**src/rtl/cache_refill_ctrl_if.sv**
```systemverilog
// Refill controller bundle: miss-handler request, bus beat stream, cacheram write port, completion.
// Forwarding signals exist only when CACHE_REFILL_FWD_EN is defined.
interface cache_refill_ctrl_if #(
    parameter int DEEPTH     = 2048,
    parameter int BYTE_NUM   = 16,
    parameter int BEAT_BYTES = 8,
    parameter int LINE_ROWS  = 4
);
    localparam int AW    = $clog2(DEEPTH);
    localparam int R     = BYTE_NUM / BEAT_BYTES;
    localparam int BEATS = LINE_ROWS * R;
    localparam int BW    = $clog2(BEATS);
    localparam int IW    = AW - $clog2(LINE_ROWS);

    logic                    req_valid;
    logic                    req_ready;
    logic [IW-1:0]           req_index;
    logic [BW-1:0]           req_beat;
    logic                    beat_valid;
    logic                    beat_ready;
    logic [BEAT_BYTES*8-1:0] beat_data;
    logic                    beat_last;
    logic                    beat_err;
    logic [AW-1:0]           ram_addr;
    logic                    ram_ce;
    logic                    ram_we;
    logic [BYTE_NUM-1:0]     ram_bsel;
    logic [BYTE_NUM*8-1:0]   ram_dataw;
    logic                    done;
    logic                    done_err;
`ifdef CACHE_REFILL_FWD_EN
    logic                    fwd_valid;
    logic [BEAT_BYTES*8-1:0] fwd_data;
`endif

    modport master (
        output req_valid, req_index, req_beat, beat_valid, beat_data, beat_last, beat_err,
`ifdef CACHE_REFILL_FWD_EN
        input  fwd_valid, fwd_data,
`endif
        input  req_ready, beat_ready, ram_addr, ram_ce, ram_we, ram_bsel, ram_dataw,
               done, done_err
    );

    modport slave (
        input  req_valid, req_index, req_beat, beat_valid, beat_data, beat_last, beat_err,
`ifdef CACHE_REFILL_FWD_EN
        output fwd_valid, fwd_data,
`endif
        output req_ready, beat_ready, ram_addr, ram_ce, ram_we, ram_bsel, ram_dataw,
               done, done_err
    );
endinterface

```
**src/rtl/cache_refill_ctrl.sv**
```systemverilog
// Cache line refill sequencer: wrap-order bus beats into cacheram rows/byte lanes, then done pulse.
// Optional critical-beat forwarding enabled by defining CACHE_REFILL_FWD_EN.
module cache_refill_ctrl #(
    parameter int DEEPTH     = 2048,
    parameter int BYTE_NUM   = 16,
    parameter int BEAT_BYTES = 8,
    parameter int LINE_ROWS  = 4
) (
    input  logic              clk,
    input  logic              rst_n,
    cache_refill_ctrl_if.slave bus
);
    localparam int AW    = $clog2(DEEPTH);
    localparam int R     = BYTE_NUM / BEAT_BYTES;
    localparam int BEATS = LINE_ROWS * R;
    localparam int BW    = $clog2(BEATS);
    localparam int RW    = $clog2(LINE_ROWS);
    localparam int IW    = AW - RW;
    localparam int DW    = BEAT_BYTES * 8;
    localparam logic [BYTE_NUM-1:0] LANE_MASK = BYTE_NUM'({BEAT_BYTES{1'b1}});

    typedef enum logic [1:0] {S_IDLE, S_FILL, S_FLUSH, S_DONE} state_e;

    state_e              r_state;
    state_e              w_next_state;
    logic [IW-1:0]       r_index;
    logic [BW-1:0]       r_ptr;
    logic [BW-1:0]       r_cnt;
    logic                r_err;

    logic                r_ram_ce;
    logic                r_ram_we;
    logic [AW-1:0]       r_ram_addr;
    logic [BYTE_NUM-1:0] r_ram_bsel;
    logic [BYTE_NUM*8-1:0] r_ram_dataw;

    logic                w_beat_acc;
    logic                w_final_beat;
    logic                w_last_bad;
    logic                w_write;
    logic [BW-1:0]       w_ptr_nxt;
    logic [RW-1:0]       w_row;
    logic [BYTE_NUM-1:0] w_bsel;

    assign w_beat_acc   = (r_state == S_FILL) && bus.beat_valid;
    assign w_final_beat = (r_cnt == BW'(BEATS - 1));
    assign w_last_bad   = (bus.beat_last != w_final_beat);
    assign w_write      = w_beat_acc && !bus.beat_err;
    assign w_ptr_nxt    = (r_ptr == BW'(BEATS - 1)) ? '0 : r_ptr + 1'b1;
    assign w_row        = RW'(32'(r_ptr) / R);
    assign w_bsel       = LANE_MASK << ((32'(r_ptr) % R) * BEAT_BYTES);

    // NOTE: sequential state uses non-blocking assignments so all registers update from pre-edge values.
    always_ff @(posedge clk or negedge rst_n) begin
        if (!rst_n) r_state <= S_IDLE;
        else        r_state <= w_next_state;
    end

    // NOTE: default assignment first so no path leaves the signal unassigned (no latch).
    always_comb begin
        w_next_state = r_state;
        case (r_state)
            S_IDLE:  if (bus.req_valid) w_next_state = S_FILL;
            S_FILL:  if (w_beat_acc && w_final_beat) w_next_state = S_FLUSH;
            S_FLUSH: w_next_state = S_DONE;
            S_DONE:  w_next_state = S_IDLE;
            default: w_next_state = S_IDLE;
        endcase
    end

    always_comb begin
        bus.req_ready  = (r_state == S_IDLE);
        bus.beat_ready = (r_state == S_FILL);
        bus.done       = (r_state == S_DONE);
        bus.done_err   = (r_state == S_DONE) && r_err;
    end

    // Termination is by beat count only; a misplaced beat_last is just flagged.
    always_ff @(posedge clk or negedge rst_n) begin
        if (!rst_n) begin
            r_index <= '0;
            r_ptr   <= '0;
            r_cnt   <= '0;
            r_err   <= 1'b0;
        end else if (r_state == S_IDLE && bus.req_valid) begin
            r_index <= bus.req_index;
            r_ptr   <= bus.req_beat;
            r_cnt   <= '0;
            r_err   <= 1'b0;
        end else if (w_beat_acc) begin
            r_ptr   <= w_ptr_nxt;
            r_cnt   <= r_cnt + 1'b1;
            r_err   <= r_err | bus.beat_err | w_last_bad;
        end
    end

    // Address and data hold between writes; only the strobes and lane mask return to zero.
    always_ff @(posedge clk or negedge rst_n) begin
        if (!rst_n) begin
            r_ram_ce    <= 1'b0;
            r_ram_we    <= 1'b0;
            r_ram_addr  <= '0;
            r_ram_bsel  <= '0;
            r_ram_dataw <= '0;
        end else if (w_write) begin
            r_ram_ce    <= 1'b1;
            r_ram_we    <= 1'b1;
            r_ram_addr  <= {r_index, w_row};
            r_ram_bsel  <= w_bsel;
            r_ram_dataw <= {R{bus.beat_data}};
        end else begin
            r_ram_ce    <= 1'b0;
            r_ram_we    <= 1'b0;
            r_ram_bsel  <= '0;
        end
    end

    assign bus.ram_ce    = r_ram_ce;
    assign bus.ram_we    = r_ram_we;
    assign bus.ram_addr  = r_ram_addr;
    assign bus.ram_bsel  = r_ram_bsel;
    assign bus.ram_dataw = r_ram_dataw;

`ifdef CACHE_REFILL_FWD_EN
    logic          r_fwd_valid;
    logic [DW-1:0] r_fwd_data;
    logic          w_fwd;

    // The first accepted beat is always the critical one.
    assign w_fwd = w_write && (r_cnt == '0);

    always_ff @(posedge clk or negedge rst_n) begin
        if (!rst_n) begin
            r_fwd_valid <= 1'b0;
            r_fwd_data  <= '0;
        end else begin
            r_fwd_valid <= w_fwd;
            r_fwd_data  <= w_fwd ? bus.beat_data : '0;
        end
    end

    assign bus.fwd_valid = r_fwd_valid;
    assign bus.fwd_data  = r_fwd_data;
`endif
endmodule

```
**src/flat_wrapper.sv**
```systemverilog
// flat-port wrapper written by rule: the top's interface ports become plain ports
module cache_refill_ctrl_flat 
#(
    parameter int DEEPTH     = 2048,
    parameter int BYTE_NUM   = 16,
    parameter int BEAT_BYTES = 8,
    parameter int LINE_ROWS  = 4
)
  (clk, rst_n, bus_req_valid, bus_req_index, bus_req_beat, bus_beat_valid, bus_beat_data, bus_beat_last, bus_beat_err, bus_req_ready, bus_beat_ready, bus_ram_addr, bus_ram_ce, bus_ram_we, bus_ram_bsel, bus_ram_dataw, bus_done, bus_done_err);
  cache_refill_ctrl_if #(.DEEPTH(DEEPTH), .BYTE_NUM(BYTE_NUM), .BEAT_BYTES(BEAT_BYTES), .LINE_ROWS(LINE_ROWS)) bus_i ();
  input  logic clk;
  input  logic rst_n;
  input wire logic [$bits(bus_i.req_valid)-1:0] bus_req_valid;
  input wire logic [$bits(bus_i.req_index)-1:0] bus_req_index;
  input wire logic [$bits(bus_i.req_beat)-1:0] bus_req_beat;
  input wire logic [$bits(bus_i.beat_valid)-1:0] bus_beat_valid;
  input wire logic [$bits(bus_i.beat_data)-1:0] bus_beat_data;
  input wire logic [$bits(bus_i.beat_last)-1:0] bus_beat_last;
  input wire logic [$bits(bus_i.beat_err)-1:0] bus_beat_err;
  output wire logic [$bits(bus_i.req_ready)-1:0] bus_req_ready;
  output wire logic [$bits(bus_i.beat_ready)-1:0] bus_beat_ready;
  output wire logic [$bits(bus_i.ram_addr)-1:0] bus_ram_addr;
  output wire logic [$bits(bus_i.ram_ce)-1:0] bus_ram_ce;
  output wire logic [$bits(bus_i.ram_we)-1:0] bus_ram_we;
  output wire logic [$bits(bus_i.ram_bsel)-1:0] bus_ram_bsel;
  output wire logic [$bits(bus_i.ram_dataw)-1:0] bus_ram_dataw;
  output wire logic [$bits(bus_i.done)-1:0] bus_done;
  output wire logic [$bits(bus_i.done_err)-1:0] bus_done_err;
  assign bus_i.req_valid = bus_req_valid;
  assign bus_i.req_index = bus_req_index;
  assign bus_i.req_beat = bus_req_beat;
  assign bus_i.beat_valid = bus_beat_valid;
  assign bus_i.beat_data = bus_beat_data;
  assign bus_i.beat_last = bus_beat_last;
  assign bus_i.beat_err = bus_beat_err;
  assign bus_req_ready = bus_i.req_ready;
  assign bus_beat_ready = bus_i.beat_ready;
  assign bus_ram_addr = bus_i.ram_addr;
  assign bus_ram_ce = bus_i.ram_ce;
  assign bus_ram_we = bus_i.ram_we;
  assign bus_ram_bsel = bus_i.ram_bsel;
  assign bus_ram_dataw = bus_i.ram_dataw;
  assign bus_done = bus_i.done;
  assign bus_done_err = bus_i.done_err;
  cache_refill_ctrl #(.DEEPTH(DEEPTH), .BYTE_NUM(BYTE_NUM), .BEAT_BYTES(BEAT_BYTES), .LINE_ROWS(LINE_ROWS)) u_core (.clk(clk), .rst_n(rst_n), .bus(bus_i));
endmodule
```
**config.mk**
```make
export PLATFORM = ihp-sg13g2
export DESIGN_NAME = cache_refill_ctrl_flat
export DESIGN_NICKNAME = d
export VERILOG_FILES = /design/src/rtl/cache_refill_ctrl_if.sv /design/src/rtl/cache_refill_ctrl.sv /design/src/flat_wrapper.sv
export SDC_FILE = /design/constraint.sdc
export NUM_CORES = 1
export LEC_CHECK = 0
export BUFFER_PORTS_ARGS = -buffer_cell sg13g2_buf_2
export CAP_MARGIN = 40
export CORE_MARGIN = 24
export CORE_UTILIZATION = 45
export DETAILED_ROUTE_END_ITERATION = 6
export PLACE_DENSITY = 0.92
export SLEW_MARGIN = 20
export SYNTH_ARGS = -nofsm -noshare
export SYNTH_HDL_FRONTEND = slang
export SYNTH_SLANG_ARGS = --single-unit
```
**constraint.sdc**
```tcl
create_clock -name clk -period 2.4 [get_ports clk]
set_input_delay 0.48 -clock clk [delete_from_list [all_inputs] [get_ports clk]]
set_output_delay 0.48 -clock clk [all_outputs]
set_load 0.05 [all_outputs]
```
**ihp-sg13g2_excerpts/config.mk**
```make
# Some lines of ihp-sg13g2/config.mk
# A value set with ?= is a default, which the design's own settings replace.
export DONT_USE_CELLS += \
sg13g2_lgcp_1 \
sg13g2_sighold \
sg13g2_slgcp_1 \
sg13g2_dfrbp_2
export IO_PLACER_V ?= Metal2
export IO_PLACER_H ?= Metal3
export MIN_ROUTING_LAYER    ?= Metal2
export MAX_ROUTING_LAYER    ?= Metal5
```
**ihp-sg13g2_excerpts/tech.lef**
```lef
# Some lines of ihp-sg13g2/lef/sg13g2_tech.lef
LAYER Metal1
  TYPE ROUTING ;
  DIRECTION HORIZONTAL ;
  PITCH 0.42 ;
  WIDTH 0.16 ;
END Metal1
LAYER Metal2
  TYPE ROUTING ;
  DIRECTION VERTICAL ;
  PITCH 0.48 ;
  WIDTH 0.20 ;
END Metal2
LAYER Metal3
  TYPE ROUTING ;
  DIRECTION HORIZONTAL ;
  PITCH 0.42 ;
  WIDTH 0.20 ;
END Metal3
LAYER Metal4
  TYPE ROUTING ;
  DIRECTION VERTICAL ;
  PITCH 0.48 ;
  WIDTH 0.20 ;
END Metal4
LAYER Metal5
  TYPE ROUTING ;
  DIRECTION HORIZONTAL ;
  PITCH 0.42 ;
  WIDTH 0.20 ;
END Metal5
# Some lines of ihp-sg13g2/lef/sg13g2_stdcell.lef
SITE CoreSite
  CLASS CORE ;
  SIZE 0.48 BY 3.78 ;
END CoreSite
```
**ihp-sg13g2_excerpts/setRC.tcl**
```tcl
# Some lines of ihp-sg13g2/setRC.tcl
# Resistance in kohm and capacitance in pF, per um of wire. Final timing uses extracted values instead.
set_layer_rc -layer Metal2 -resistance 2.53519E-03 -capacitance 1.69121E-04
set_layer_rc -layer Metal3 -resistance 1.54329E-03 -capacitance 1.82832E-04
set_layer_rc -layer Metal4 -resistance 6.31424E-04 -capacitance 1.66454E-04
set_layer_rc -layer Metal5 -resistance 6.84051E-04 -capacitance 8.57431E-05
set_wire_rc -signal -resistance 2.07259E-03 -capacitance 1.73072E-04
set_wire_rc -clock -resistance 2.48603E-03 -capacitance 1.44812E-04
```
**ihp-sg13g2_excerpts/cells.lib**
```liberty
/* Parts of the Liberty data used for synthesis and timing (excerpt, values as in the source).
   Cells: for some kinds of gate, the type with the most instances after synthesis (run 1). Some
   cells of the worst setup path after layout (run 1) are included. Delay tables are given for some
   arcs of that path. Of an arc's conditions, only those that set its delay on the path are kept.
   Everything else is left out. */
/* ihp-sg13g2/lib/sg13g2_stdcell_typ_1p20V_25C.lib */
library (sg13g2_stdcell_typ_1p20V_25C) {
  delay_model : table_lookup;
  capacitive_load_unit (1,pf);
  leakage_power_unit : "1pW";
  time_unit : "1ns";
  voltage_unit : "1V";
  nom_temperature : 25;
  nom_voltage : 1.2;
  operating_conditions (sg13g2_stdcell_typ_1p20V_25C) {
    process : 1;
    temperature : 25;
    voltage : 1.2;
  }
  lu_table_template (TIMING_DELAY_7x7ds1) {
    variable_1 : input_net_transition;
    variable_2 : total_output_net_capacitance;
  }
  cell (sg13g2_and2_1) {
    area : 9.072;
    cell_leakage_power : 137.61;
    pin (X) {
      direction : "output";
      function : "(A*B)";
    }
    pin (A) {
      direction : "input";
      capacitance : 0.00254256;
    }
    pin (B) {
      direction : "input";
      capacitance : 0.00253612;
    }
  }
  cell (sg13g2_buf_1) {
    area : 7.2576;
    cell_leakage_power : 110.317;
    pin (X) {
      direction : "output";
      function : "A";
    }
    pin (A) {
      direction : "input";
      capacitance : 0.00226339;
    }
  }
  cell (sg13g2_dfrbpq_1) {
    area : 48.9888;
    cell_leakage_power : 510.516;
    pin (Q) {
      direction : "output";
      function : "IQ";
    }
    pin (CLK) {
      direction : "input";
      capacitance : 0.00276968;
    }
    pin (D) {
      direction : "input";
      capacitance : 0.00141962;
    }
    pin (RESET_B) {
      direction : "input";
      capacitance : 0.00508666;
    }
    ff (IQ,IQN) {
      clear : "RESET_B'";
      clocked_on : "CLK";
      next_state : "D";
    }
  }
  cell (sg13g2_mux2_1) {
    area : 18.144;
    cell_leakage_power : 246.339;
    pin (X) {
      direction : "output";
      function : "(!S*A0)+(S*A1)";
      timing () {
        related_pin : "S";
        timing_sense : negative_unate;
        timing_type : combinational;
        when : "(A0 * !A1)";
        cell_fall (TIMING_DELAY_7x7ds1) {
          index_1 ("0.0186, 0.0966, 0.174, 0.3294, 0.6408, 1.263, 2.5074");
          index_2 ("0.001, 0.0234, 0.039, 0.0648, 0.108, 0.18, 0.3");
          values ( \
            "0.138607, 0.204684, 0.240811, 0.299048, 0.395457, 0.555442, 0.821987", \
            "0.171992, 0.237997, 0.274246, 0.332492, 0.428918, 0.58914, 0.855724", \
            "0.193266, 0.259153, 0.295551, 0.353757, 0.450214, 0.610351, 0.876965", \
            "0.223782, 0.289763, 0.326061, 0.384371, 0.480781, 0.640974, 0.90745", \
            "0.268417, 0.334422, 0.370815, 0.429111, 0.525507, 0.685743, 0.952196", \
            "0.330238, 0.396961, 0.433315, 0.491585, 0.588106, 0.748273, 1.01484", \
            "0.412935, 0.481315, 0.517845, 0.576458, 0.672935, 0.833431, 1.0999" \
          );
        }
      }
    }
    pin (A0) {
      direction : "input";
      capacitance : 0.00278055;
    }
    pin (A1) {
      direction : "input";
      capacitance : 0.00288461;
    }
    pin (S) {
      direction : "input";
      capacitance : 0.00505031;
    }
  }
  cell (sg13g2_nor2_2) {
    area : 10.8864;
    pin (Y) {
      direction : "output";
      function : "!(A+B)";
      timing () {
        related_pin : "B";
        timing_sense : negative_unate;
        timing_type : combinational;
        cell_rise (TIMING_DELAY_7x7ds1) {
          index_1 ("0.0186, 0.0966, 0.174, 0.3294, 0.6408, 1.263, 2.5074");
          index_2 ("0.001, 0.0234, 0.039, 0.0648, 0.108, 0.18, 0.3");
          values ( \
            "0.0310609, 0.0993172, 0.144975, 0.219761, 0.344584, 0.552478, 0.899323", \
            "0.0515849, 0.133242, 0.179925, 0.255235, 0.380412, 0.588677, 0.935714", \
            "0.062146, 0.161613, 0.212425, 0.289809, 0.415365, 0.623506, 0.970105", \
            "0.0767924, 0.204997, 0.266687, 0.354271, 0.486423, 0.696637, 1.04305", \
            "0.0960221, 0.26652, 0.346924, 0.456857, 0.612191, 0.839146, 1.19266", \
            "0.121341, 0.34647, 0.454533, 0.599503, 0.797765, 1.07213, 1.46405", \
            "0.153764, 0.45101, 0.594452, 0.790402, 1.05603, 1.41106, 1.90204" \
          );
        }
      }
    }
    pin (A) {
      direction : "input";
      capacitance : 0.00580332;
    }
    pin (B) {
      direction : "input";
      capacitance : 0.00560432;
    }
  }
  cell (sg13g2_xnor2_1) {
    area : 14.5152;
    cell_leakage_power : 194.767;
    pin (Y) {
      direction : "output";
      function : "!(A^B)";
    }
    pin (A) {
      direction : "input";
      capacitance : 0.00562179;
    }
    pin (B) {
      direction : "input";
      capacitance : 0.00508831;
    }
  }
}
```
# Cells and area after synthesis (run 1), for the excerpt's cell types
[synth_cells_by_type]
columns = ["cell_type", "n", "area_um2"]
rows = [
  ["dfrbpq_1", 96, 4702.9],
  ["mux2_1", 84, 1524.1],
  ["buf_1", 81, 587.9],
  ["and2_1", 6, 54.4],
  ["xnor2_1", 4, 58.1],
  ["nor2_2", 1, 10.9],
  ["other types (17)", 37, 399.1],
  ["all cells", 309, 7337.4],
]

# Slew, load and delay along the final worst setup path (run 1)
# Extracted parasitics: loads include the wires, and delays are computed at the effective capacitance, not at the whole load.
[layout_path_start]
kind = "register to register"
launch_clock_arrival_ns = 0.3270
[layout_arcs]
columns = ["cell_type", "arc", "edge_in_out", "wire_delay_in_ns", "input_slew_ns", "load_pF", "arc_delay_ns", "out_arrival_ns"]
rows = [
  ["dfrbpq_1", "CLK -> Q", "rise -> rise", 0.0000, 0.0344, 0.0198, 0.2185, 0.5455],
  ["nor2b_2", "B_N -> Y", "rise -> rise", 0.0002, 0.0877, 0.0321, 0.2041, 0.7498],
  ["nand2_2", "B -> Y", "rise -> fall", 0.0002, 0.1513, 0.0279, 0.1405, 0.8905],
  ["nor2_2", "B -> Y", "fall -> rise", 0.0002, 0.1059, 0.0389, 0.1832, 1.0739],
  ["buf_1", "A -> X", "rise -> rise", 0.0007, 0.1771, 0.0279, 0.1839, 1.2585],
  ["buf_1", "A -> X", "rise -> rise", 0.0001, 0.1203, 0.0494, 0.2281, 1.4866],
  ["mux2_1", "S -> X", "rise -> fall", 0.0004, 0.2058, 0.0043, 0.2092, 1.6962],
]
[layout_path_end]
arrival_ns = 1.6962
t_required_ns = 2.6116
slack_ns = 0.9153

==> impl_results.html, run 1 <==
<table>
<tr><th>Metric</th><th>Value</th></tr>
<tr><th colspan="2">Status</th></tr>
<tr><td>Outcome</td><td>complete, but fails checks</td></tr>
<tr><td>Violated checks</td><td>fanout limit</td></tr>
<tr><th colspan="2">Clock network</th></tr>
<tr><td>Maximum level of the CTS H-tree</td><td>4</td></tr>
<tr><td>Post-CTS Resized</td><td>0</td></tr>
<tr><td>CTS Hold Bufs</td><td>0</td></tr>
<tr><td>Master cell of the clock root buffer</td><td>sg13g2_buf_4</td></tr>
<tr><td>Clock-pin slew on the worst setup and hold paths</td><td>0.03 ns</td></tr>
<tr><td>TritonCTS clock tree</td><td>built</td></tr>
<tr><td>Worst-case clock buffer depth</td><td>2</td></tr>
<tr><td>Clock Sink Count</td><td>96</td></tr>
<tr><td>Clk Latency, worst-skew pair</td><td>0.33 ns</td></tr>
<tr><td>Number of clock buffers inserted by TritonCTS</td><td>17</td></tr>
<tr><td>Total setup buffers inserted after CTS</td><td>0</td></tr>
<tr><th colspan="2">Critical path</th></tr>
<tr><td>Startpoint type of the worst setup path</td><td>flip-flop</td></tr>
<tr><td>Worst Setup Path Type</td><td>flip-flop to flip-flop</td></tr>
<tr><td>Largest driver fanout on the critical path</td><td>8</td></tr>
<tr><td>Cell family with most CP delay</td><td>simple AND/OR/NAND/NOR gates</td></tr>
<tr><td>Arrival time reported for the critical path endpoint</td><td>1.70 ns</td></tr>
<tr><td>Cell type of the slowest stage on the worst timing path</td><td>sg13g2_buf_1</td></tr>
<tr><td>Setup crit end kind</td><td>flip-flop</td></tr>
<tr><td>Data required, critical path</td><td>2.61 ns</td></tr>
<tr><td>Largest stage delay, worst path</td><td>0.23 ns</td></tr>
<tr><td>Cell seen most often among critical-path stages</td><td>sg13g2_buf_1</td></tr>
<tr><td>Cells along the critical path</td><td>nor2b_2 -&gt; nand2_2 -&gt; nor2_2 -&gt; buf_1 -&gt; buf_1 -&gt; mux2_1</td></tr>
<tr><td>Count of buffer and inverter cells on the critical path</td><td>2</td></tr>
<tr><th colspan="2">Global routing</th></tr>
<tr><td>Wire length of the first global-routing pass</td><td>26500 µm</td></tr>
<tr><td>Overall Global Routing Usage</td><td>0.0792</td></tr>
<tr><td>Metal2 track utilization from global routing</td><td>0.203</td></tr>
<tr><td>Maximum number of pins on one net before global-route repair</td><td>17</td></tr>
<tr><td>Global route hottest layer</td><td>Metal2</td></tr>
<tr><td>Number of antenna violations at the first check in global routing</td><td>0</td></tr>
<tr><td>Vias in the first global route</td><td>3073</td></tr>
<tr><td>Metal3 Usage GRT</td><td>0.123</td></tr>
<tr><td>Remaining global-route overflow</td><td>0</td></tr>
<tr><td>Metal4 track demand over resource in global routing</td><td>0</td></tr>
<tr><th colspan="2">Logic synthesis</th></tr>
<tr><td>Synth unique cells</td><td>23</td></tr>
<tr><td>Top_reg_cell synth</td><td>sg13g2_dfrbpq_1</td></tr>
<tr><td>Area share of the leading cell type in the synthesized netlist</td><td>0.641</td></tr>
<tr><td>Average instance area after synthesis</td><td>23.7 µm²</td></tr>
<tr><td>Dominant cell by count in the synthesized netlist</td><td>sg13g2_dfrbpq_1</td></tr>
<tr><td>Syn. warnings</td><td>1</td></tr>
<tr><td>Post-Synthesis Cell Area</td><td>0.00734 mm²</td></tr>
<tr><td>Flip-flop and latch count after synthesis</td><td>96</td></tr>
<tr><td>Top post-synthesis cells by area</td><td>sg13g2_dfrbpq_1 (64%), sg13g2_mux2_1 (21%), sg13g2_buf_1 (8.0%), sg13g2_buf_8 (0.96%), sg13g2_xnor2_1 (0.79%)</td></tr>
<tr><td>Most common library cells after synthesis</td><td>sg13g2_dfrbpq_1 (96), sg13g2_mux2_1 (84), sg13g2_buf_1 (81)</td></tr>
<tr><td>Library cell occupying the most area in the post-synthesis netlist</td><td>sg13g2_dfrbpq_1</td></tr>
<tr><td>Part of the Yosys area used for sequential elements</td><td>0.641</td></tr>
<tr><td>Number of nets produced by synthesis</td><td>391</td></tr>
<tr><td>Synthesized instance count</td><td>309</td></tr>
<tr><th colspan="2">Timing</th></tr>
<tr><td>RSZ-0062 raised after global routing</td><td>false</td></tr>
<tr><td>Final hold vios</td><td>0</td></tr>
<tr><td>Post-layout min period</td><td>1.48 ns</td></tr>
<tr><td>Setup TNS</td><td>0 ns</td></tr>
<tr><td>Relative slew slack</td><td>0.908</td></tr>
<tr><td>Max-fanout violation count</td><td>1</td></tr>
<tr><td>Period utilization</td><td>0.619</td></tr>
<tr><td>Clock Skew</td><td>0.00272 ns</td></tr>
<tr><td>Max Transition Viols Final</td><td>0</td></tr>
<tr><td>Setup violations, final</td><td>0</td></tr>
<tr><td>Transition time at the pin with the least slew margin</td><td>0.231 ns</td></tr>
<tr><td>FMAX</td><td>0.674 GHz</td></tr>
<tr><th colspan="2">Power and ir drop</th></tr>
<tr><td>Clk network pwr share</td><td>0.110</td></tr>
<tr><td>Sequential group share of total power</td><td>0.438</td></tr>
<tr><td>Internal power contribution</td><td>4.75 mW</td></tr>
<tr><td>Switching power of the nets</td><td>3.25 mW</td></tr>
<tr><td>Gate power share</td><td>0.452</td></tr>
<tr><td>Pleak</td><td>486 nW</td></tr>
<tr><td>Power per cell area</td><td>847 mW/mm²</td></tr>
<tr><td>Max rail drop VDD</td><td>12000 µV</td></tr>
<tr><td>Share of total power consumed by net switching</td><td>0.406</td></tr>
<tr><th colspan="2">Routing</th></tr>
<tr><td>DR iter-0 viols</td><td>129</td></tr>
<tr><td>Vias/cell</td><td>5.50</td></tr>
<tr><td>Total number of vias</td><td>2806</td></tr>
<tr><td>Final WL</td><td>18700 µm</td></tr>
<tr><td>Average wire length per cell after detail routing</td><td>36.6 µm</td></tr>
<tr><td>Detailed Routing Iterations Pass 1</td><td>4</td></tr>
<tr><td>Number of remaining DRC errors</td><td>0</td></tr>
<tr><td>Final ANT Viol Nets</td><td>0</td></tr>
<tr><th colspan="2">Finish</th></tr>
<tr><td>Final nets</td><td>594</td></tr>
<tr><td>Number of diodes added for antenna fixing</td><td>0</td></tr>
<tr><td>Multi-input gate area in the final layout</td><td>0.00191 mm²</td></tr>
<tr><td>Area added between synthesis and finish</td><td>28.8%</td></tr>
<tr><td>Layout fillers</td><td>775</td></tr>
<tr><td>Post-layout instance count excluding filler cells</td><td>510</td></tr>
<tr><td>Sequential cell area</td><td>0.00470 mm²</td></tr>
<tr><td>Share of final-layout standard cells stronger than drive strength 1</td><td>0.516</td></tr>
<tr><th colspan="2">Floorplan</th></tr>
<tr><td>Vertical die dimension</td><td>176 µm</td></tr>
<tr><td>Number of tapcells</td><td>0</td></tr>
<tr><td>Die width</td><td>176 µm</td></tr>
<tr><td>Die Footprint</td><td>0.0309 mm²</td></tr>
<tr><td>Total core area</td><td>0.0159 mm²</td></tr>
<tr><td>Initial standard-cell utilization of the core</td><td>0.461</td></tr>
<tr><td>I/O pin count</td><td>243</td></tr>
<tr><td>Std-Cell Rows</td><td>33</td></tr>
<tr><th colspan="2">Job</th></tr>
<tr><td>Max-capacitance violation count</td><td>0</td></tr>
<tr><th colspan="2">Placed design</th></tr>
<tr><td>HPWL Detailed</td><td>15900 µm</td></tr>
<tr><td>Port-buffer cells</td><td>242</td></tr>
<tr><td>Cell Count Post-Placement</td><td>493</td></tr>
<tr><td>Routability congestion estimate</td><td>0.647</td></tr>
<tr><th colspan="2">Worst hold path</th></tr>
<tr><td>Type of the worst min-delay path</td><td>input port to flip-flop</td></tr>
</table>
[through the flow]
step | utilization | instance area (µm²) | setup WS [ns] | hold WS (ns) | power [mW]
detailed placement | 0.569 | 9060 | 0.766 | 0.302 | 7.16
floorplan | - | 7340 | 1.09 | 0.276 | 6.14
global placement | 0.569 | 9060 | 0.831 | 0.290 | 7.08
CTS | 0.593 | 9450 | 0.890 | 0.282 | 8.05
global route | 0.593 | 9450 | 0.746 | 0.266 | 8.28
finish | 0.593 | 9450 | 0.915 | 0.301 | 8.00
[cell usage in the layout, fill, tap and decap left out]
cell	Yosys	routed
sg13g2_nor3_1	2	2
sg13g2_mux2_1	84	84
sg13g2_nor2_2	1	1
sg13g2_xnor2_1	4	4
sg13g2_buf_8	3	16
sg13g2_and2_1	6	6
sg13g2_nand3_1	3	3
sg13g2_buf_1	81	30
sg13g2_buf_2	4	242
sg13g2_nand2_1	1	1
sg13g2_nand4_1	3	3
sg13g2_a21oi_1	3	3
sg13g2_o21ai_1	1	1
sg13g2_nand2b_1	2	2
sg13g2_buf_4	1	2
sg13g2_xor2_1	3	3
sg13g2_a221oi_1	1	1
sg13g2_dfrbpq_1	96	96
sg13g2_nand2_2	1	1
sg13g2_inv_1	3	3
sg13g2_a22oi_1	1	1
sg13g2_nor2_1	4	4
sg13g2_nor2b_2	1	1
[logic make-up after synthesis]
group,count (synthesis),synth area share
flip-flops,96,0.641
buffers and inverters,92,0.0989
multiplexers,84,0.208
AND/OR/NAND/NOR,24,0.0302
XOR/XNOR,7,0.0138
AO/OA/AOI/OAI,6,0.00840
[per-layer routing]
metal   vias to the layer above  wire [µm]
Metal2                     1335      10500
Metal5                        -          0
Metal3                       26       8130
Metal1                     1445          -
Metal4                        0         99
[sequential cells by signal, summed over array words and instances, names as in the netlist]
name / flops
u_core.r_cnt: 3
u_core.bus.ram_bsel: 2
u_core.r_index: 9
u_core.bus.ram_addr: 11
u_core.bus.ram_ce: 1
u_core.r_err: 1
u_core.r_ptr: 3
u_core.r_state: 2
u_core.bus.ram_dataw: 64
[worst paths after layout]
path	startpoint	to	slack [ns]	cells after the start
max	u_core.r_state[0]$_DFFE_PN0P_	u_core.bus.ram_dataw[76]$_DFFE_PN0P_	0.92	6
min	bus_beat_err	u_core.bus.ram_bsel[7]$_DFF_PN0_	0.30	2
max reg2reg	u_core.r_state[0]$_DFFE_PN0P_	u_core.bus.ram_dataw[76]$_DFFE_PN0P_	0.92	6
min reg2reg	u_core.r_state[0]$_DFFE_PN0P_	u_core.r_state[0]$_DFFE_PN0P_	0.31	1
max in group asynchronous	rst_n	u_core.bus.ram_dataw[78]$_DFFE_PN0P_	1.47	3
min in group asynchronous	rst_n	u_core.r_ptr[0]$_DFFE_PN0P_	0.40	1
[final cells by class]
| class | count | share of cell area |
|---|---|---|
| Sequential cell | 96 | 0.498 |
| Timing Repair Buffer | 273 | 0.257 |
| Multi-Input combinational cell | 121 | 0.202 |
| Clock buffer | 17 | 0.0415 |
| Inverter | 3 | 0.00173 |
[power by group through the flow]
stage | sequential [mW] | combinational (mW) | clock (mW)
5_1_grt | 3.58 | 3.75 | 0.952
4_1_cts | 3.51 | 3.65 | 0.897
2_1_floorplan | 4.37 | 1.77 | 0
3_3_place_gp | 3.50 | 3.58 | 0
3_5_place_dp | 3.52 | 3.64 | 0
6_report | 3.50 | 3.62 | 0.883
No activity file was read; power rests on OpenSTA's default activity.
==> inputs of run 2 (changes only) <==
CORE_UTILIZATION = 42   (was 45)
PLACE_DENSITY = 0.91   (was 0.92)
clock period = 1.2 ns   (was 2.4 ns; I/O delays follow)
==> run 2 against run 1 <==
The run still ends with fanout limit unresolved. Final cell count is 4.9% higher. Combinational power is 100% higher. Clock skew hardly changed. Sequential cell count stayed put. First-iteration DRC count is 42% lower. Die area is 5.2% higher. Worst hold slack worse by 0.23 ns. Worst setup slack worse by 0.85 ns. Clock power is 120% higher. Via count is 0.50% higher. Global-route usage is 0.54 points lower. Critical endpoint is now bus_beat_ready. Largest cell class unchanged. Largest power group unchanged.
==> impl_results.html, run 2 (synthesized netlist as in run 1, its figures left out) <==
<table>
<tr><th>Metric</th><th>Value</th></tr>
<tr><th colspan="2">Placed design</th></tr>
<tr><td>HPWL Detailed</td><td>15200 µm (was 15900 µm)</td></tr>
<tr><td>Routability congestion estimate</td><td>0.594 (was 0.647)</td></tr>
<tr><td>Port-buffer cells</td><td>242 (unchanged)</td></tr>
<tr><td>Instance area at placement</td><td>0.00918 mm² (was 0.00906 mm²)</td></tr>
<tr><th colspan="2">Routing</th></tr>
<tr><td>Average wire length per cell after detail routing</td><td>33.9 µm (was 36.6 µm)</td></tr>
<tr><td>Detailed Routing Iterations Pass 1</td><td>4 (unchanged)</td></tr>
<tr><td>DR iter-0 viols</td><td>75 (was 129)</td></tr>
<tr><td>Routed length on Metal3</td><td>7740 µm (was 8130 µm)</td></tr>
<tr><td>Vias/cell</td><td>5.27 (was 5.50)</td></tr>
<tr><td>Final ANT Viol Nets</td><td>0 (unchanged)</td></tr>
<tr><td>Number of remaining DRC errors</td><td>0 (unchanged)</td></tr>
<tr><td>Metal4 wirelength from detailed routing</td><td>199 µm (was 99 µm)</td></tr>
<tr><td>Metal2 routed wirelength after detailed routing</td><td>10200 µm (was 10500 µm)</td></tr>
<tr><td>Total number of vias</td><td>2820 (was 2806)</td></tr>
<tr><td>Final WL</td><td>18100 µm (was 18700 µm)</td></tr>
<tr><th colspan="2">Critical path</th></tr>
<tr><td>Startpoint type of the worst setup path</td><td>flip-flop (unchanged)</td></tr>
<tr><td>Count of buffer and inverter cells on the critical path</td><td>2 (unchanged)</td></tr>
<tr><td>Setup crit end kind</td><td>primary output (was flip-flop)</td></tr>
<tr><td>Cell seen most often among critical-path stages</td><td>sg13g2_buf_8 (was sg13g2_buf_1)</td></tr>
<tr><td>Arrival time reported for the critical path endpoint</td><td>0.89 ns (was 1.70 ns)</td></tr>
<tr><td>Data required, critical path</td><td>0.96 ns (was 2.61 ns)</td></tr>
<tr><td>Largest driver fanout on the critical path</td><td>6 (was 8)</td></tr>
<tr><td>Cell family with most CP delay</td><td>flip-flops (was simple AND/OR/NAND/NOR gates)</td></tr>
<tr><td>Worst Setup Path Type</td><td>flip-flop to primary output (was flip-flop to flip-flop)</td></tr>
<tr><td>Cells along the critical path</td><td>nor2b_2 -&gt; buf_8 -&gt; buf_8 (was nor2b_2 -&gt; nand2_2 -&gt; nor2_2 -&gt; buf_1 -&gt; buf_1 -&gt; mux2_1)</td></tr>
<tr><td>Cell type of the slowest stage on the worst timing path</td><td>sg13g2_dfrbpq_2 (was sg13g2_buf_1)</td></tr>
<tr><td>Largest stage delay, worst path</td><td>0.21 ns (was 0.23 ns)</td></tr>
<tr><th colspan="2">Finish</th></tr>
<tr><td>Final core occ</td><td>0.575 (was 0.593)</td></tr>
<tr><td>Final nets</td><td>604 (was 594)</td></tr>
<tr><td>Number of diodes added for antenna fixing</td><td>0 (unchanged)</td></tr>
<tr><td>Commonest cells after routing, fill and taps aside</td><td>sg13g2_buf_2 (251), sg13g2_dfrbpq_1 (94), sg13g2_mux2_1 (84) (was sg13g2_buf_2 (242), sg13g2_dfrbpq_1 (96), sg13g2_mux2_1 (84))</td></tr>
<tr><td>Most common cell after layout, fill and taps aside</td><td>sg13g2_buf_2 (unchanged)</td></tr>
<tr><td>Share of final-layout standard cells stronger than drive strength 1</td><td>0.529 (was 0.516)</td></tr>
<tr><td>Area added between synthesis and finish</td><td>32.9% (was 28.8%)</td></tr>
<tr><td>Post-layout instance area</td><td>0.00975 mm² (was 0.00945 mm²)</td></tr>
<tr><td>Largest register FFs</td><td>64 (unchanged)</td></tr>
<tr><th colspan="2">Clock network</th></tr>
<tr><td>Clock Sink Count</td><td>96 (unchanged)</td></tr>
<tr><td>TritonCTS clock tree</td><td>built (unchanged)</td></tr>
<tr><td>Clock-pin slew on the worst setup and hold paths</td><td>0.04 ns (was 0.03 ns)</td></tr>
<tr><td>Number of clock buffers inserted by TritonCTS</td><td>17 (unchanged)</td></tr>
<tr><td>Maximum level of the CTS H-tree</td><td>4 (unchanged)</td></tr>
<tr><td>Total setup buffers inserted after CTS</td><td>0 (unchanged)</td></tr>
<tr><td>Clk Latency, worst-skew pair</td><td>0.33 ns (about the same)</td></tr>
<tr><td>Master cell of the clock root buffer</td><td>sg13g2_buf_4 (unchanged)</td></tr>
<tr><td>Worst-case clock buffer depth</td><td>2 (unchanged)</td></tr>
<tr><td>CTS Hold Bufs</td><td>0 (unchanged)</td></tr>
<tr><th colspan="2">Power and ir drop</th></tr>
<tr><td>Max rail drop VDD</td><td>11800 µV (was 12000 µV)</td></tr>
<tr><td>Gate power share</td><td>0.451 (was 0.452)</td></tr>
<tr><td>Clk network pwr share</td><td>0.120 (was 0.110)</td></tr>
<tr><td>Internal power contribution</td><td>9.76 mW (was 4.75 mW)</td></tr>
<tr><td>Switching power of the nets</td><td>6.48 mW (was 3.25 mW)</td></tr>
<tr><td>Share of total power consumed by net switching</td><td>0.399 (was 0.406)</td></tr>
<tr><td>Power, Total</td><td>16.2 mW (was 8.00 mW)</td></tr>
<tr><td>Power per cell area</td><td>1670 mW/mm² (was 847 mW/mm²)</td></tr>
<tr><td>Pleak</td><td>535 nW (was 486 nW)</td></tr>
<tr><td>Sequential group share of total power</td><td>0.430 (was 0.438)</td></tr>
<tr><th colspan="2">Job</th></tr>
<tr><td>Max-capacitance violation count</td><td>0 (unchanged)</td></tr>
<tr><th colspan="2">Timing</th></tr>
<tr><td>Max-fanout violation count</td><td>1 (unchanged)</td></tr>
<tr><td>FMAX</td><td>0.884 GHz</td></tr>
<tr><td>Period utilization</td><td>0.942</td></tr>
<tr><td>Max Transition Viols Final</td><td>0 (unchanged)</td></tr>
<tr><td>Setup TNS</td><td>0 ns (unchanged)</td></tr>
<tr><td>RSZ-0062 raised after global routing</td><td>true (was false)</td></tr>
<tr><td>Clock Skew</td><td>0.00304 ns (was 0.00272 ns)</td></tr>
<tr><td>Final hold vios</td><td>0 (unchanged)</td></tr>
<tr><td>Relative slew slack</td><td>0.908 (about the same)</td></tr>
<tr><td>Transition time at the pin with the least slew margin</td><td>0.231 ns (about the same)</td></tr>
<tr><td>Setup violations, final</td><td>0 (unchanged)</td></tr>
<tr><td>Post-layout min period</td><td>1.13 ns</td></tr>
<tr><th colspan="2">Status</th></tr>
<tr><td>Outcome</td><td>complete, but fails checks (unchanged)</td></tr>
<tr><td>Violated checks</td><td>fanout limit (unchanged)</td></tr>
<tr><th colspan="2">Worst hold path</th></tr>
<tr><td>Type of the worst min-delay path</td><td>input port to flip-flop (unchanged)</td></tr>
<tr><th colspan="2">Global routing</th></tr>
<tr><td>Overall Global Routing Usage</td><td>0.0739 (was 0.0792)</td></tr>
<tr><td>Wire length of the first global-routing pass</td><td>26200 µm (was 26500 µm)</td></tr>
<tr><td>Maximum number of pins on one net before global-route repair</td><td>17 (unchanged)</td></tr>
<tr><td>Number of antenna violations at the first check in global routing</td><td>0 (unchanged)</td></tr>
<tr><td>Remaining global-route overflow</td><td>0 (unchanged)</td></tr>
<tr><td>Vias in the first global route</td><td>3077 (was 3073)</td></tr>
<tr><th colspan="2">Floorplan</th></tr>
<tr><td>Total core area</td><td>0.0170 mm² (was 0.0159 mm²)</td></tr>
<tr><td>Initial standard-cell utilization of the core</td><td>0.433 (was 0.461)</td></tr>
<tr><td>I/O pin count</td><td>243 (unchanged)</td></tr>
<tr><td>Number of tapcells</td><td>0 (unchanged)</td></tr>
<tr><td>Vertical die dimension</td><td>180 µm (was 176 µm)</td></tr>
<tr><td>Die Footprint</td><td>0.0325 mm² (was 0.0309 mm²)</td></tr>
<tr><td>Std-Cell Rows</td><td>34 (was 33)</td></tr>
<tr><td>Die width</td><td>180 µm (was 176 µm)</td></tr>
</table>
## run 2: layout make-up
class | instances | area, µm²
Clock buffer | 32 | 501
Fill cell | 853 | 7210
Inverter | 3 | 16.3
Multi-Input combinational cell | 121 | 1910
Sequential cell | 96 | 4710
Timing Repair Buffer | 283 | 2610
## run 2: repair_timing
action,4_1_cts,5_1_grt
hold endpoints to repair,0,0
pin swaps,0,0
endpoints found under the setup margin,2,14
gates resized for setup,3,11
## run 2: worst paths after layout
kind	from	endpoint	slack (ns)	cells after the start
max	u_core.r_state[0]$_DFFE_PN0P_	bus_beat_ready	0.07	3
min	bus_beat_err	u_core.bus.ram_bsel[7]$_DFF_PN0_	0.07	2
max reg2reg	u_core.r_state[0]$_DFFE_PN0P_	u_core.bus.ram_dataw[121]$_DFFE_PN0P_	0.08	6
min reg2reg	u_core.r_state[0]$_DFFE_PN0P_	u_core.r_state[0]$_DFFE_PN0P_	0.31	1
max in group asynchronous	rst_n	u_core.bus.ram_dataw[121]$_DFFE_PN0P_	0.66	3
min in group asynchronous	rst_n	u_core.bus.ram_dataw[74]$_DFFE_PN0P_	0.17	1
## run 2: per-layer routing
metal,track usage,share of wire
Metal4,0,0.011
Metal5,0,0
Metal3,0.115,0.43
Metal2,0.189,0.56
## run 2: metrics by stage
| step | worst slack (ns) | hold slack (ns) | cells |
|---|---|---|---|
| 2_1_floorplan | -0.0482 | 0.268 | 309 |
| 3_3_place_gp | 0.0760 | 0.283 | 503 |
| 3_5_place_dp | 0.0722 | 0.292 | 503 |
| 4_1_cts | 0.0000762 | 0.0476 | 535 |
| 5_1_grt | 0.00723 | 0.0439 | 535 |
| 6_report | 0.0693 | 0.0675 | 535 |
## run 2: power groups by stage
stage / Clock, mW / Sequential [mW] / Combinational, mW
floorplan: 0 / 8.75 / 3.54
CTS: 2.00 / 6.99 / 7.31
global route: 2.12 / 7.13 / 7.60
detailed placement: 0 / 7.03 / 7.28
finish: 1.95 / 6.98 / 7.32
global placement: 0 / 6.96 / 7.21
==> inputs of run 3 (changes only) <==
CORE_UTILIZATION = 40   (was 42)
PLACE_DENSITY = 0.87   (was 0.91)
SETUP_SLACK_MARGIN = 0.5   (was unset)
==> run 3 against run 2 <==
The flow still finishes with violations (fanout limit). Critical endpoint is now u_core.bus.ram_dataw[78]$_DFFE_PN0P_. Largest power group unchanged. Highest routed layer unchanged. Worst hold slack better by 0.010 ns. Critical path type is now flip-flop to flip-flop. Register-to-register slack better by 0.02 ns. Sequential cell count unchanged.
==> impl_results.html, run 3 (synthesized netlist as in run 1, its figures left out) <==
<table>
<tr><th>Metric</th><th>Value</th></tr>
<tr><th colspan="2">Finish</th></tr>
<tr><td>Largest register FFs</td><td>64 (unchanged)</td></tr>
<tr><td>Post-layout instance count excluding filler cells</td><td>615 (was 535)</td></tr>
<tr><td>Layout fillers</td><td>576 (was 853)</td></tr>
<tr><td>Final core occ</td><td>0.771 (was 0.575)</td></tr>
<tr><td>Share of final-layout standard cells stronger than drive strength 1</td><td>0.637 (was 0.529)</td></tr>
<tr><td>Most common cell after layout, fill and taps aside</td><td>sg13g2_buf_8 (was sg13g2_buf_2)</td></tr>
<tr><td>Commonest cells after routing, fill and taps aside</td><td>sg13g2_buf_8 (183), sg13g2_buf_2 (94), sg13g2_buf_1 (91) (was sg13g2_buf_2 (251), sg13g2_dfrbpq_1 (94), sg13g2_mux2_1 (84))</td></tr>
<tr><td>Number of diodes added for antenna fixing</td><td>0 (unchanged)</td></tr>
<tr><td>Area added between synthesis and finish</td><td>88.2% (was 32.9%)</td></tr>
<tr><td>Final nets</td><td>691 (was 604)</td></tr>
<tr><th colspan="2">Clock network</th></tr>
<tr><td>CTS Hold Bufs</td><td>0 (unchanged)</td></tr>
<tr><td>Maximum level of the CTS H-tree</td><td>4 (unchanged)</td></tr>
<tr><td>Number of clock buffers inserted by TritonCTS</td><td>17 (unchanged)</td></tr>
<tr><td>Clock Sink Count</td><td>96 (unchanged)</td></tr>
<tr><td>Master cell of the clock root buffer</td><td>sg13g2_buf_4 (unchanged)</td></tr>
<tr><td>TritonCTS clock tree</td><td>built (unchanged)</td></tr>
<tr><td>Clock-pin slew on the worst setup and hold paths</td><td>0.04 ns (about the same)</td></tr>
<tr><td>Clk Latency, worst-skew pair</td><td>0.34 ns (was 0.33 ns)</td></tr>
<tr><td>Worst-case clock buffer depth</td><td>2 (unchanged)</td></tr>
<tr><th colspan="2">Floorplan</th></tr>
<tr><td>Die Footprint</td><td>0.0337 mm² (was 0.0325 mm²)</td></tr>
<tr><td>Total core area</td><td>0.0179 mm² (was 0.0170 mm²)</td></tr>
<tr><td>Vertical die dimension</td><td>183 µm (was 180 µm)</td></tr>
<tr><td>Std-Cell Rows</td><td>35 (was 34)</td></tr>
<tr><td>Number of tapcells</td><td>0 (unchanged)</td></tr>
<tr><td>I/O pin count</td><td>243 (unchanged)</td></tr>
<tr><td>Initial standard-cell utilization of the core</td><td>0.410 (was 0.433)</td></tr>
<tr><td>Die width</td><td>183 µm (was 180 µm)</td></tr>
<tr><th colspan="2">Critical path</th></tr>
<tr><td>Cell type of the slowest stage on the worst timing path</td><td>sg13g2_dfrbpq_2 (unchanged)</td></tr>
<tr><td>Cells along the critical path</td><td>nor2b_2 -&gt; nand2_2 -&gt; nor2_2 -&gt; buf_2 -&gt; buf_16 -&gt; buf_16 -&gt; mux2_1 (was nor2b_2 -&gt; buf_8 -&gt; buf_8)</td></tr>
<tr><td>Largest driver fanout on the critical path</td><td>7 (was 6)</td></tr>
<tr><td>Cell family with most CP delay</td><td>simple AND/OR/NAND/NOR gates (was flip-flops)</td></tr>
<tr><td>Count of buffer and inverter cells on the critical path</td><td>3 (was 2)</td></tr>
<tr><td>Largest stage delay, worst path</td><td>0.20 ns (was 0.21 ns)</td></tr>
<tr><td>Arrival time reported for the critical path endpoint</td><td>1.32 ns (was 0.89 ns)</td></tr>
<tr><td>Cell seen most often among critical-path stages</td><td>sg13g2_buf_16 (was sg13g2_buf_8)</td></tr>
<tr><td>Data required, critical path</td><td>1.42 ns (was 0.96 ns)</td></tr>
<tr><td>Setup crit end kind</td><td>flip-flop (was primary output)</td></tr>
<tr><td>Worst Setup Path Type</td><td>flip-flop to flip-flop (was flip-flop to primary output)</td></tr>
<tr><td>Startpoint type of the worst setup path</td><td>flip-flop (unchanged)</td></tr>
<tr><th colspan="2">Global routing</th></tr>
<tr><td>Wire length of the first global-routing pass</td><td>33100 µm (was 26200 µm)</td></tr>
<tr><td>Number of antenna violations at the first check in global routing</td><td>0 (unchanged)</td></tr>
<tr><td>Vias in the first global route</td><td>3530 (was 3077)</td></tr>
<tr><td>Remaining global-route overflow</td><td>0 (unchanged)</td></tr>
<tr><td>Overall Global Routing Usage</td><td>0.0937 (was 0.0739)</td></tr>
<tr><td>Maximum number of pins on one net before global-route repair</td><td>17 (unchanged)</td></tr>
<tr><th colspan="2">Timing</th></tr>
<tr><td>Setup violations, final</td><td>0 (unchanged)</td></tr>
<tr><td>Period utilization</td><td>0.918 (was 0.942)</td></tr>
<tr><td>Setup TNS</td><td>0 ns (unchanged)</td></tr>
<tr><td>Clock Skew</td><td>0.00573 ns (was 0.00304 ns)</td></tr>
<tr><td>RSZ-0062 raised after global routing</td><td>true (unchanged)</td></tr>
<tr><td>Post-layout min period</td><td>1.10 ns (was 1.13 ns)</td></tr>
<tr><td>Final hold vios</td><td>0 (unchanged)</td></tr>
<tr><td>Max Transition Viols Final</td><td>0 (unchanged)</td></tr>
<tr><td>Relative slew slack</td><td>0.891 (was 0.908)</td></tr>
<tr><td>Max-fanout violation count</td><td>1 (unchanged)</td></tr>
<tr><td>FMAX</td><td>0.908 GHz (was 0.884 GHz)</td></tr>
<tr><td>Transition time at the pin with the least slew margin</td><td>0.272 ns (was 0.231 ns)</td></tr>
<tr><td>Worst-case hold slack</td><td>0.0777 ns (was 0.0675 ns)</td></tr>
<tr><th colspan="2">Status</th></tr>
<tr><td>Outcome</td><td>complete, but fails checks (unchanged)</td></tr>
<tr><td>Violated checks</td><td>fanout limit (unchanged)</td></tr>
<tr><th colspan="2">Power and ir drop</th></tr>
<tr><td>Power, Total</td><td>21.5 mW (was 16.2 mW)</td></tr>
<tr><td>Power per cell area</td><td>1560 mW/mm² (was 1670 mW/mm²)</td></tr>
<tr><td>Pleak</td><td>479 nW (was 535 nW)</td></tr>
<tr><td>Max rail drop VDD</td><td>10900 µV (was 11800 µV)</td></tr>
<tr><th colspan="2">Routing</th></tr>
<tr><td>DR iter-0 viols</td><td>291 (was 75)</td></tr>
<tr><td>Metal2 routed wirelength after detailed routing</td><td>14900 µm (was 10200 µm)</td></tr>
<tr><td>Detailed Routing Iterations Pass 1</td><td>4 (unchanged)</td></tr>
<tr><td>Total number of vias</td><td>3388 (was 2820)</td></tr>
<tr><td>Final ANT Viol Nets</td><td>0 (unchanged)</td></tr>
<tr><td>Top sig layer</td><td>Metal4 (unchanged)</td></tr>
<tr><td>Metal4 wirelength from detailed routing</td><td>693 µm (was 199 µm)</td></tr>
<tr><td>Vias/cell</td><td>5.51 (was 5.27)</td></tr>
<tr><td>Average wire length per cell after detail routing</td><td>40.6 µm (was 33.9 µm)</td></tr>
<tr><td>Routed length on Metal3</td><td>9410 µm (was 7740 µm)</td></tr>
<tr><td>Number of remaining DRC errors</td><td>0 (unchanged)</td></tr>
<tr><td>Final WL</td><td>25000 µm (was 18100 µm)</td></tr>
<tr><th colspan="2">Placed design</th></tr>
<tr><td>Port-buffer cells</td><td>242 (unchanged)</td></tr>
<tr><td>Cell Count Post-Placement</td><td>503 (unchanged)</td></tr>
<tr><td>HPWL Detailed</td><td>15500 µm (was 15200 µm)</td></tr>
<tr><td>Routability congestion estimate</td><td>0.623 (was 0.594)</td></tr>
<tr><th colspan="2">Job</th></tr>
<tr><td>Max-capacitance violation count</td><td>0 (unchanged)</td></tr>
<tr><th colspan="2">Worst hold path</th></tr>
<tr><td>Type of the worst min-delay path</td><td>input port to flip-flop (unchanged)</td></tr>
</table>
==> run 3: what timing repair did <==
action | CTS | global route
pin swaps | 6 | 8
setup endpoints to repair | 255 | 257
setup buffers | 64 | 23
resized for setup | 378 | 36
==> run 3: final timing paths <==
path | startpoint | cells past startpoint | slack (ns) | to
max in group asynchronous | rst_n | 4 | 0.57 | u_core.bus.ram_dataw[77]$_DFFE_PN0P_
min in group asynchronous | rst_n | 2 | 0.24 | u_core.r_index[0]$_DFFE_PN0P_
min reg2reg | u_core.r_index[6]$_DFFE_PN0P_ | 1 | 0.32 | u_core.r_index[6]$_DFFE_PN0P_
min | bus_beat_err | 2 | 0.08 | u_core.bus.ram_bsel[7]$_DFF_PN0_
max reg2reg | u_core.r_state[0]$_DFFE_PN0P_ | 7 | 0.1 | u_core.bus.ram_dataw[78]$_DFFE_PN0P_
max | u_core.r_state[0]$_DFFE_PN0P_ | 7 | 0.1 | u_core.bus.ram_dataw[78]$_DFFE_PN0P_
==> run 3: per-stage QoR <==
stage	setup slack [ns]	area (µm²)
after global routing	0.0384	13800
after detailed placement	-0.0903	9330
after CTS	0.0964	13100
final	0.0985	13800
after floorplan	-0.0471	8000
after global placement	0.0450	9310
==> run 3: area by class of cell <==
type                    instances  area [µm²]  share of cell area
clock buffers                  25         450              0.0326
flip-flops and latches         96        4850               0.351
repair buffers                370        6570               0.476
inverters                       3        16.3             0.00118
multi-input cells             121        1920               0.139
==> run 3: power by group <==
group	switching (mW)	internal [mW]
Sequential	1.19	6.54
Combinational	5.63	6.24
Clock	0.810	1.08
==> run 3: layer usage <==
metal   up-vias  track usage
Metal1     1656            -
Metal2     1647        0.258
Metal3       85        0.128
Metal4        0      0.00401
Metal5        -            0
